File: src/rtl/serial_fs_controller.sv
// Bit-serial subtractor: diff = a - b - borrow_in, one bit per clock, LSB first.
// The result is only published on the DONE-entry edge; RUN accumulates privately.
module serial_fs_controller #(
   parameter int WIDTH = 8
) (
   input  logic             clk,
   input  logic             rst_n,
   input  logic             start,
   input  logic [WIDTH-1:0] a,
   input  logic [WIDTH-1:0] b,
   input  logic             borrow_in,
   output logic             busy,
   output logic             done,
   output logic [WIDTH-1:0] diff,
   output logic             borrow_out
);

   localparam int IW = $clog2(WIDTH);

   typedef enum logic [1:0] {
      S_IDLE = 2'd0,
      S_RUN  = 2'd1,
      S_DONE = 2'd2
   } state_t;

   // One full-subtractor cell; returns {borrow_out, difference}.
   function automatic logic [1:0] fs_cell(input logic x, input logic y, input logic bi);
      logic d;
      logic bo;
      d  = x ^ y ^ bi;
      bo = (~x & y) | (~(x ^ y) & bi);
      return {bo, d};
   endfunction

   state_t           state_r;
   state_t           state_nx_s;
   logic [IW-1:0]    idx_r;
   logic [WIDTH-1:0] opa_r;
   logic [WIDTH-1:0] opb_r;
   logic             brw_r;
   logic [WIDTH-1:0] acc_r;
   logic [WIDTH-1:0] acc_nx_s;
   logic [WIDTH-1:0] diff_r;
   logic             bout_r;
   logic             busy_r;
   logic             done_r;
   logic [1:0]       cell_s;
   logic             last_s;

   assign cell_s     = fs_cell(opa_r[idx_r], opb_r[idx_r], brw_r);
   assign last_s     = (idx_r == IW'(WIDTH - 1));
   assign busy       = busy_r;
   assign done       = done_r;
   assign diff       = diff_r;
   assign borrow_out = bout_r;

   // Accumulator with the current bit merged in
   always_comb begin
      acc_nx_s        = acc_r;
      acc_nx_s[idx_r] = cell_s[0];
   end

   // Next-state logic
   always_comb begin
      state_nx_s = state_r;
      case (state_r)
         S_IDLE: begin
            if (start) begin
               state_nx_s = S_RUN;
            end else begin
               state_nx_s = S_IDLE;
            end
         end
         S_RUN: begin
            if (last_s) begin
               state_nx_s = S_DONE;
            end else begin
               state_nx_s = S_RUN;
            end
         end
         S_DONE:  state_nx_s = S_IDLE;
         default: state_nx_s = S_IDLE;
      endcase
   end

   // State register
   always_ff @(posedge clk) begin
      if (!rst_n) begin
         state_r <= S_IDLE;
      end else begin
         state_r <= state_nx_s;
      end
   end

   // Operand capture, serial datapath and registered status outputs
   always_ff @(posedge clk) begin
      if (!rst_n) begin
         idx_r  <= '0;
         opa_r  <= '0;
         opb_r  <= '0;
         brw_r  <= 1'b0;
         acc_r  <= '0;
         diff_r <= '0;
         bout_r <= 1'b0;
         busy_r <= 1'b0;
         done_r <= 1'b0;
      end else begin
         busy_r <= (state_nx_s == S_RUN);
         done_r <= (state_nx_s == S_DONE);
         case (state_r)
            S_IDLE: begin
               if (start) begin
                  opa_r <= a;
                  opb_r <= b;
                  brw_r <= borrow_in;
                  idx_r <= '0;
                  acc_r <= '0;
               end
            end
            S_RUN: begin
               acc_r <= acc_nx_s;
               brw_r <= cell_s[1];
               // Index saturates on the last bit so it never wraps
               if (last_s) begin
                  diff_r <= acc_nx_s;
                  bout_r <= cell_s[1];
               end else begin
                  idx_r <= idx_r + IW'(1);
               end
            end
            default: begin
            end
         endcase
      end
   end

endmodule

File: config.mk
export PLATFORM = asap7
export DESIGN_NAME = serial_fs_controller
export DESIGN_NICKNAME = d
export VERILOG_FILES = /design/src/rtl/serial_fs_controller.sv
export SDC_FILE = /design/constraint.sdc
export NUM_CORES = 1
export LEC_CHECK = 0
export CAP_MARGIN = 10
export CORE_AREA = 1 1 9.4 9.6
export CORNER = BC
export DETAILED_ROUTE_END_ITERATION = 8
export DIE_AREA = 0 0 10.4 10.6
export DONT_BUFFER_PORTS = 1
export GPL_ROUTABILITY_DRIVEN = 0
export SLEW_MARGIN = 20
export SYNTH_ARGS = -nofsm -noshare
export SYNTH_HDL_FRONTEND = slang
export SYNTH_SLANG_ARGS = --single-unit
File: constraint.sdc
# times in ps, capacitances in fF
create_clock -name clk -period 260 [get_ports clk]
set_input_delay 52 -clock clk [delete_from_list [all_inputs] [get_ports clk]]
set_output_delay 52 -clock clk [all_outputs]
set_load 0.5 [all_outputs]
==> results of run 1 <==
power breakdown:
part | internal [mW] | switching (mW)
logic | 0.0402 | 0.0362
clock network | 0.0659 | 0.0714
registers | 0.232 | 0.00731
registers in the layout (all words and copies together) (netlist names):
signal	count
acc_r	7
borrow_out	1
brw_r	1
busy	1
diff	8
idx_r	3
opa_r	8
opb_r	8
state_r	1
area by class of cell:
cell class	instances	area (sq um)
clock buffers	8	0.787
fillers	376	40.9
inverters	30	1.39
multi-input cells	124	12.8
flip-flops and latches	38	11.1
well taps	62	1.81
repair buffers	14	1.34
cell usage in the layout (no fill, tap or decap), drive strengths merged:
| cell type | count |
|---|---|
| AO21 | 6 |
| AND3 | 7 |
| OR2 | 5 |
| AOI21 | 1 |
| DFFHQN | 38 |
| OR3 | 8 |
| FA | 1 |
| AO33 | 1 |
| AND4 | 3 |
| OA222 | 1 |
| OAI21 | 2 |
| BUF | 22 |
| INV | 30 |
| NOR2 | 4 |
| AO32 | 6 |
| AO22 | 5 |
| OA21 | 7 |
| NAND2 | 27 |
| AND2 | 5 |
| OR4 | 3 |
| OA211 | 32 |
cell families (layout without fill, tap and decap cells):
| logic type | after synthesis | count (layout) | share of synthesized area |
|---|---|---|---|
| AOI/OAI and AO/OA | 61 | 61 | 0.262 |
| and+or+nand+nor | 62 | 62 | 0.208 |
| buffers and inverters | 46 | 52 | 0.108 |
| DFF | 38 | 38 | 0.414 |
| adders and majority gates | 1 | 1 | 0.00763 |
metal layers:
metal,share of wire,vias up,GRT usage
M7,0,-,0
M3,0.44,95,0.100
M5,0.039,0,0.0216
M6,0,0,0
M2,0.42,940,0.112
M4,0.099,16,0.0290
M1,-,728,-
worst reg2reg max path, delay by kind of cell, from the launching register on:
kind / cells / stage delay [ps]
AOI/OAI and AO/OA: 4 / 76
buffers and inverters: 2 / 43
and+or+nand+nor: 3 / 43
adders and majority gates: 1 / 38
DFF: 1 / 48
cells in the mapped netlist:
| master | count | share of area |
|---|---|---|
| AND2x2 | 5 | 0.016 |
| AOI21x1 | 1 | 0.0044 |
| BUFx2 | 8 | 0.022 |
| FAx1 | 1 | 0.0076 |
| OA222x2 | 1 | 0.0065 |
| OA21x2 | 7 | 0.027 |
| BUFx3 | 3 | 0.0098 |
| INVx2 | 2 | 0.0044 |
| INVx1 | 27 | 0.044 |
| AND4x1 | 3 | 0.011 |
| OR2x2 | 5 | 0.016 |
| BUFx4f | 2 | 0.0087 |
| OR4x1 | 3 | 0.011 |
| OR3x1 | 8 | 0.026 |
| NOR2x2 | 1 | 0.0054 |
| NAND2x1 | 27 | 0.088 |
| AO32x1 | 6 | 0.026 |
| DFFHQNx1 | 38 | 0.41 |
| AND3x1 | 7 | 0.023 |
| NOR2x1 | 3 | 0.0098 |
| AO33x2 | 1 | 0.0054 |
| OA211x2 | 32 | 0.14 |
| AO22x1 | 5 | 0.025 |
| OAI21x1 | 2 | 0.0087 |
| AO21x1 | 6 | 0.020 |
| INVx4 | 1 | 0.0033 |
| BUFx6f | 3 | 0.016 |
stage by stage:
stage / hold slack [ps] / utilization / setup WS, ps / TNS, ps / power, mW
floorplan: 45.2 / - / -6.69 / -21.8 / 0.315
global placement: 46.5 / 0.404 / -8.07 / -34.6 / 0.321
detailed placement: 46.3 / 0.404 / -9.81 / -40.1 / 0.321
CTS: 10.8 / 0.417 / 12.5 / 0 / 0.456
global route: 9.10 / 0.417 / 3.24 / 0 / 0.466
finish: 11.7 / 0.417 / 11.1 / 0 / 0.453
worst min path at each step:
stage                     to     start  cells past startpoint
detailed placement  acc_r[2]  acc_r[2]                      2
global placement    acc_r[2]  acc_r[2]                      2
CTS                  diff[7]     rst_n                      1
finish               diff[7]     rst_n                      1
global route         diff[7]     rst_n                      1
floorplan           acc_r[0]  acc_r[0]                      2
timing repair:
action / CTS / global route
hold endpoints to repair: 0 / 0
setup endpoints to repair: 7 / 0
setup buffers: 1 / 0
==> results.toml, run 1 <==
[clock_tree]
tritoncts = "built"
clk_path_buf_depth = 2
clkTransAtPathRegs_ps = 26
cts_root_buf = "BUFx2"
numCtsBuffers = 5
insertion_delay_ps = 39
htree_levels = 2
post_cts_resized = 0
ctsHoldBuffers = 0
cts.sinks = 38

[placed_design]
detailed_place.area_sq_um = 28.3
port_buffers = 0
dp_cells = 267
dp_hpwl_microns = 342

[layout]
layout-drive-gt1-share = 0.364
instances_no_fill = 276
finalNetCount = 234
fin_area_sq_um = 29.2
num_antenna_cells = 0
area_growth_pct = 9.10

[setup_path]
path_buf_inv = 2
cp_max_fo = 11
crit_start = "idx_r[0]"
worst-path-stages = 10
worstRegToRegCells = 10
cpPeakStageDelay_ps = 48
cp-endpoint = "acc_r[6]"
worstReg2RegEnd = "acc_r[6]"
path_cells = "BUFx3 > NAND2x1 > OA211x2 > OR3x1 > OA21x2 > FAx1 > BUFx3 > AND4x1 > AO21x1 > AO32x1"
slowest_stage = "DFFHQNx1"
cp-start-kind = "register"
critPathTopFamily = "compound AO/OA/AOI/OAI gates"
cp_common_cell = "BUFx3"
cp.arrival_ps = 287
cp-end-kind = "register"
r2r_start = "idx_r[0]"
reg2reg_slack_ps = 11
setup.worst_path.class = "reg2reg"
cp.required_ps = 299

[global_route]
grt_max_degree = 40
overflow = 0
grt_pass1_vias = 1671
grt_pass1_wl_microns = 762
grt_util_all_layers = 0.0535

[sta]
worst_slew_pin_slew_ps = 110
setup_viol = 0
post-route-period-util = 0.957
slew_headroom = 0.656
report.final.slew_viol_count = 0
fmax_ghz = 4.02
rsz0062_at_grt = "no"
hold_viol = 0
period_minus_slack_ps = 249
fin_skew_ps = 3.44

[drt]
routedWlPerCell_microns = 1.68
drtIter0Drc = 46
wl_m3_microns = 205
ant_nets = 0
wl_m4_microns = 46
wl_m2_microns = 194
route.detailed.drc = 0
viasPerCell = 6.45
dr.pass1.iters = 3
drt_wl_total_microns = 465
num_vias = 1779

[power]
ir_drop_mv = 3.40
power_density_mw_per_mm2 = 15500
p_leak_nw = 18.8

[floorplanning]
core_area_sq_um = 70.1
die_x_microns = 10.4
io_pins = 31
dieArea_sq_um = 110
die_height_microns = 10.6
num_rows = 31
start_util = 0.382

[yosys]
syn_area_per_cell_sq_um = 0.129
ys_seq_area_frac = 0.414
netlist_area_sq_um = 26.8
synth_warnings = 1
synth.distinct_cells = 27
synthCells = 208
synth_nets = 229
ys_seq_elements = 38

[run]
maxCapViolations = 0

[outcome]
status = "complete, no violations"

[hold_path]
hp-class = "in2reg"
No activity file was read; power rests on OpenSTA's default activity.
==> run 2, diff against run 1 <==
--- a/config.mk
+++ b/config.mk
@@ -5,11 +5,12 @@
 export SDC_FILE = /design/constraint.sdc
 export NUM_CORES = 1
 export LEC_CHECK = 0
+export ABC_AREA = 1
 export CAP_MARGIN = 10
-export CORE_AREA = 1 1 9.4 9.6
+export CORE_AREA = 1 1 10 10.2
 export CORNER = BC
 export DETAILED_ROUTE_END_ITERATION = 8
-export DIE_AREA = 0 0 10.4 10.6
+export DIE_AREA = 0 0 11 11.2
 export DONT_BUFFER_PORTS = 1
 export GPL_ROUTABILITY_DRIVEN = 0
 export SLEW_MARGIN = 20
==> run 2 against run 1 <==
Total power increased by 5.4%. Cell area increased by 12%. Clock power about the same. Die area increased by 12%. Combinational power increased by 27%. Wire length increased by 5.6%. Clock-buffer cell count unchanged.
==> results.toml, run 2 <==
[layout]
mostFrequentLayoutCell = "AOI21x1"
post-route-util = 0.409
instances_no_fill = 305
finalNetCount = 259
fillers = 404
area_growth_pct = 7.23
num_antenna_cells = 0
final_cell_mix = "AOI21x1, DFFHQNx1, OA21x2"
fin_area_sq_um = 32.7
multi_input_area_sq_um = 16.4
layout-drive-gt1-share = 0.243
seqCellArea_sq_um = 11.1

[drt]
drtIter0Drc = 16
route.detailed.drc = 0
ant_nets = 0
dr.pass1.iters = 2
routedWlPerCell_microns = 1.61
num_vias = 1821
viasPerCell = 5.97
drt_wl_total_microns = 491

[yosys]
synth.area.top_cells = "DFFHQNx1, AOI21x1, OA21x2, OAI21x1, NOR2x1"
ys_async_sr_fraction = 0
yosys-top-cells-count = "AOI21x1, DFFHQNx1, OA21x2, INVx1, NOR2x1"
synth.distinct_cells = 22
synth_warnings = 1
synthCells = 236
synthFlopType = "DFFHQNx1"
ys_seq_elements = 38
ys_seq_area_frac = 0.364
yosysMostFrequentCell = "AOI21x1"
synth_top_area_cell = "DFFHQNx1"
synthDominantCellAreaShare = 0.364
netlist_area_sq_um = 30.5
syn_area_per_cell_sq_um = 0.129
synth_nets = 257

[setup_path]
cp_max_fo = 8
cp.arrival_ps = 286
cp-end-kind = "register"
cp.required_ps = 299
cp-start-kind = "register"
setup.worst_path.class = "reg2reg"

[clock_tree]
clkTransAtPathRegs_ps = 26
cts.sinks = 38
htree_levels = 2
cts_root_buf = "BUFx2"
numCtsBuffers = 5
tritoncts = "built"
insertion_delay_ps = 39
clk_path_buf_depth = 2

[sta]
rsz0062_at_grt = "no"
report.final.slew_viol_count = 0
fmax_ghz = 4.04
hold_viol = 0
post-route-period-util = 0.952
finalWorstSetupSlack_ps = 12.4
fin_skew_ps = 3.21
finalSetupTns_ps = 0
period_minus_slack_ps = 248
worst_slew_pin_slew_ps = 96.2
slew_headroom = 0.699
setup_viol = 0

[floorplanning]
num_rows = 33
io_pins = 31
dieArea_sq_um = 123
die_x_microns = 11
start_util = 0.382
die_height_microns = 11.2
core_area_sq_um = 79.9

[global_route]
grt_most_used_layer = "M2"
m4_usage = 0.0250
overflow = 0
m2_usage = 0.118
grt_util_all_layers = 0.0529
m3_usage = 0.0975
grt_pass1_wl_microns = 836
grt_max_degree = 30
grt_pass1_vias = 1782

[power]
ir_drop_mv = 3.00
clockPowerShare = 0.292
p_int_uw = 335
power_density_mw_per_mm2 = 14600
swShare = 0.299
p_comb_frac = 0.203
p_leak_nw = 18.3
seq_power_share = 0.506
switchingPower_uw = 143

[placed_design]
port_buffers = 0
dp_slack_ps = -8.48
detailed_place.area_sq_um = 31.8
dp_cells = 296
dp_hpwl_microns = 373

[run]
maxCapViolations = 0

[hold_path]
hp-class = "in2reg"

[outcome]
status = "complete, no violations"
==> run 2: routing by layer <==
layer / part of all wire / up-vias / routed length [microns]
M1: - / 764 / -
M2: 0.42 / 986 / 207
M3: 0.46 / 54 / 227
M4: 0.073 / 17 / 36
M5: 0.039 / 0 / 19
M6: 0 / 0 / 0
M7: 0 / - / 0
==> run 2: path summary, 6_finish.rpt <==
kind                            startpoint      end  slack [ps]  depth (start not counted)
worst max-delay path              idx_r[0]  diff[1]          12                         11
worst min-delay path                 rst_n  diff[5]           8                          2
worst max register to register    idx_r[0]  diff[1]          12                         11
worst min register to register     diff[5]  diff[5]          48                          3
==> run 2: timing repair <==
| action | 4_1_cts | 5_1_grt |
|---|---|---|
| hold endpoints to repair | 0 | 0 |
| hold buffers | 0 | 0 |
| setup buffers | 1 | 0 |
| resized for setup | 0 | 1 |
| setup endpoints to repair | 11 | 8 |
| cloned | 0 | 0 |
| pin swaps | 1 | 0 |
==> run 2: kinds of logic after synthesis <==
logic type	count (synthesis)	synth area share
adder cells (fa/ha/maj)	1	0.00670
buffers and inverters	45	0.0967
AO/OA/AOI/OAI	93	0.344
flip-flops	38	0.364
AND/OR/NAND/NOR	59	0.189
==> run 2: layout make-up <==
cell class,instances,area share
timing repair buffer,9,0.0277
clock buffer,8,0.0241
multi-input combinational,153,0.503
tap,66,0.0589
inverter,31,0.0464
sequential,38,0.340
==> run 2: through the flow <==
step	total power, mW	hold slack [ps]
after floorplan	0.340	44.8
after global placement	0.344	47.5
after detailed placement	0.344	47.8
after CTS	0.480	7.25
after global routing	0.492	6.59
final	0.478	8.29
==> run 2: power groups by stage <==
stage	clock (mW)	sequential, mW	combinational [mW]
3_5_place_dp	0	0.250	0.0942
3_3_place_gp	0	0.250	0.0938
6_report	0.139	0.242	0.0968
2_1_floorplan	0	0.248	0.0912
5_1_grt	0.148	0.243	0.102
4_1_cts	0.141	0.242	0.0977
==> run 2: critical path, cell delays in order, from the launching register on <==
cell and delay (ps):
DFFHQNx2 53, INVx2 19, NAND2x1 20, OAI22x1 14, OAI21x1 12, NAND2x1 11
FAx1 38, BUFx3 18, INVx2 16, NOR3x1 22, OAI21x1 15, AOI21x1 9
==> run 3, diff against run 2 <==
--- a/config.mk
+++ b/config.mk
@@ -13,6 +13,8 @@
 export DIE_AREA = 0 0 11 11.2
 export DONT_BUFFER_PORTS = 1
 export GPL_ROUTABILITY_DRIVEN = 0
+export MAX_ROUTING_LAYER = M5
+export REMOVE_ABC_BUFFERS = 1
 export SLEW_MARGIN = 20
 export SYNTH_ARGS = -nofsm -noshare
 export SYNTH_HDL_FRONTEND = slang
==> constraint.sdc (replaced) <==
# times in ps, capacitances in fF
create_clock -name clk -period 305 [get_ports clk]
set_input_delay 61 -clock clk [delete_from_list [all_inputs] [get_ports clk]]
set_output_delay 61 -clock clk [all_outputs]
set_load 0.5 [all_outputs]
==> run 3 against run 2 <==
Wire length shrank 2.0%. Critical endpoint is now diff[0]. Clock skew is 0.088 ps higher. Critical path type unchanged. Register-to-register slack improved by 16 ps. Non-clock buffer count shrank 4. Clock-buffer cell count is the same.
==> results.toml, run 3 (synthesized netlist as in run 2, its figures left out) <==
[outcome]
status = "complete, no violations"

[drt]
route.detailed.drc = 0
drtIter0Drc = 43
viasPerCell = 5.91
num_vias = 1778
ant_nets = 0
routedWlPerCell_microns = 1.60
drt_wl_total_microns = 481
dr.pass1.iters = 2

[sta]
finalSetupTns_ps = 0
report.final.slew_viol_count = 0
fin_skew_ps = 3.30
period_minus_slack_ps = 276
fmax_ghz = 3.62
setup_viol = 0
slew_headroom = 0.625
worst_slew_pin_slew_ps = 120
finalWorstSetupSlack_ps = 28.6
post-route-period-util = 0.906
rsz0062_at_grt = "no"
hold_viol = 0

[floorplanning]
core_area_sq_um = 79.9
die_height_microns = 11.2
die_x_microns = 11
io_pins = 31
num_rows = 33
start_util = 0.382
dieArea_sq_um = 123

[placed_design]
dp_slack_ps = 25.3
dp_cells = 293
port_buffers = 0
detailed_place.area_sq_um = 31.4
dp_hpwl_microns = 352

[setup_path]
slowest_stage = "DFFHQNx1"
cp.required_ps = 342
cp.arrival_ps = 313
critPathTopFamily = "buffers and inverters"
cp-end-kind = "register"
cp_common_cell = "AOI21x1"
cp_max_fo = 9
path_cells = "BUFx3 > AOI21x1 > OAI21x1 > AOI21x1 > NOR2x1 > FAx1 > INVx1 > NOR3x1 > OAI21x1 > AOI21x1"
cp-start-kind = "register"
cpPeakStageDelay_ps = 51
worstReg2RegEnd = "diff[0]"
path_buf_inv = 2
setup.worst_path.class = "reg2reg"
worstRegToRegCells = 10
reg2reg_slack_ps = 29
r2r_start = "idx_r[0]"

[clock_tree]
tritoncts = "built"
cts_root_buf = "BUFx2"
ctsHoldBuffers = 0
numCtsBuffers = 5
clk_path_buf_depth = 2
htree_levels = 2
post_cts_resized = 0
post-cts-setup-buffers = 0
cts.sinks = 38
insertion_delay_ps = 40
clkTransAtPathRegs_ps = 27

[hold_path]
min_to = "diff[5]"
hp-class = "in2reg"
hold_path_depth = 2
min_from = "rst_n"

[global_route]
grt_pass1_wl_microns = 800
overflow = 0
grt_max_degree = 32
grt_util_all_layers = 0.0664
grt_pass1_vias = 1716

[layout]
final_cell_mix = "AOI21x1, DFFHQNx1, OA21x2"
post-route-util = 0.403
fin_area_sq_um = 32.2
area_growth_pct = 5.60
num_antenna_cells = 0
finalNetCount = 255
mostFrequentLayoutCell = "AOI21x1"
layout-drive-gt1-share = 0.221
instances_no_fill = 301

[power]
p_leak_nw = 17.7
ir_drop_mv = 2.00
power_density_mw_per_mm2 = 12500

[run]
maxCapViolations = 0
-- run 3: cell types whose count changed in the layout (fill, tap and decap cells not counted) --
cell / delta
DFFHQNx2: -1
DFFHQNx1: +1
INVx2: -1
BUFx6f: -2
BUFx3: -2
INVx1: +1
-- run 3: routing by layer --
layer  wire length (microns)  vias up  track usage
M2                       222      947        0.121
M4                        27       18       0.0185
M6                         0        0            -
M5                        20        0       0.0189
M3                       210       57       0.0917
M1                         -      756            -
M7                         0        -            -
-- run 3: cell type report --
| cell class | instances | area [sq um] |
|---|---|---|
| Fill cell | 426 | 47.7 |
| Multi-Input combinational cell | 153 | 16.4 |
| Sequential cell | 38 | 11.1 |
| Tap cell | 66 | 1.92 |
| Inverter | 31 | 1.50 |
| Clock buffer | 8 | 0.787 |
| Timing Repair Buffer | 5 | 0.437 |
-- run 3: how the worst max path moves through the flow --
stage / from / to / slack, ps / cells after the start
finish: idx_r[0] / diff[0] / 29 / 10
floorplan: idx_r[0] / diff[1] / -18 / 10
CTS: idx_r[0] / diff[0] / 29 / 10
global route: idx_r[0] / diff[1] / 16 / 10
detailed placement: idx_r[0] / diff[0] / 25 / 10
global placement: idx_r[0] / diff[0] / 27 / 10
-- run 3: metrics by stage --
stage	hold WS [ps]	power, mW
2_1_floorplan	43.9	0.284
3_3_place_gp	46.7	0.291
3_5_place_dp	47.0	0.291
4_1_cts	16.4	0.405
5_1_grt	15.2	0.415
6_report	16.7	0.404
-- run 3: power breakdown --
| group | internal, mW | total [mW] | switching, mW |
|---|---|---|---|
| Clock | 0.0563 | 0.121 | 0.0644 |
| Sequential | 0.198 | 0.205 | 0.00747 |
| Combinational | 0.0272 | 0.0776 | 0.0504 |
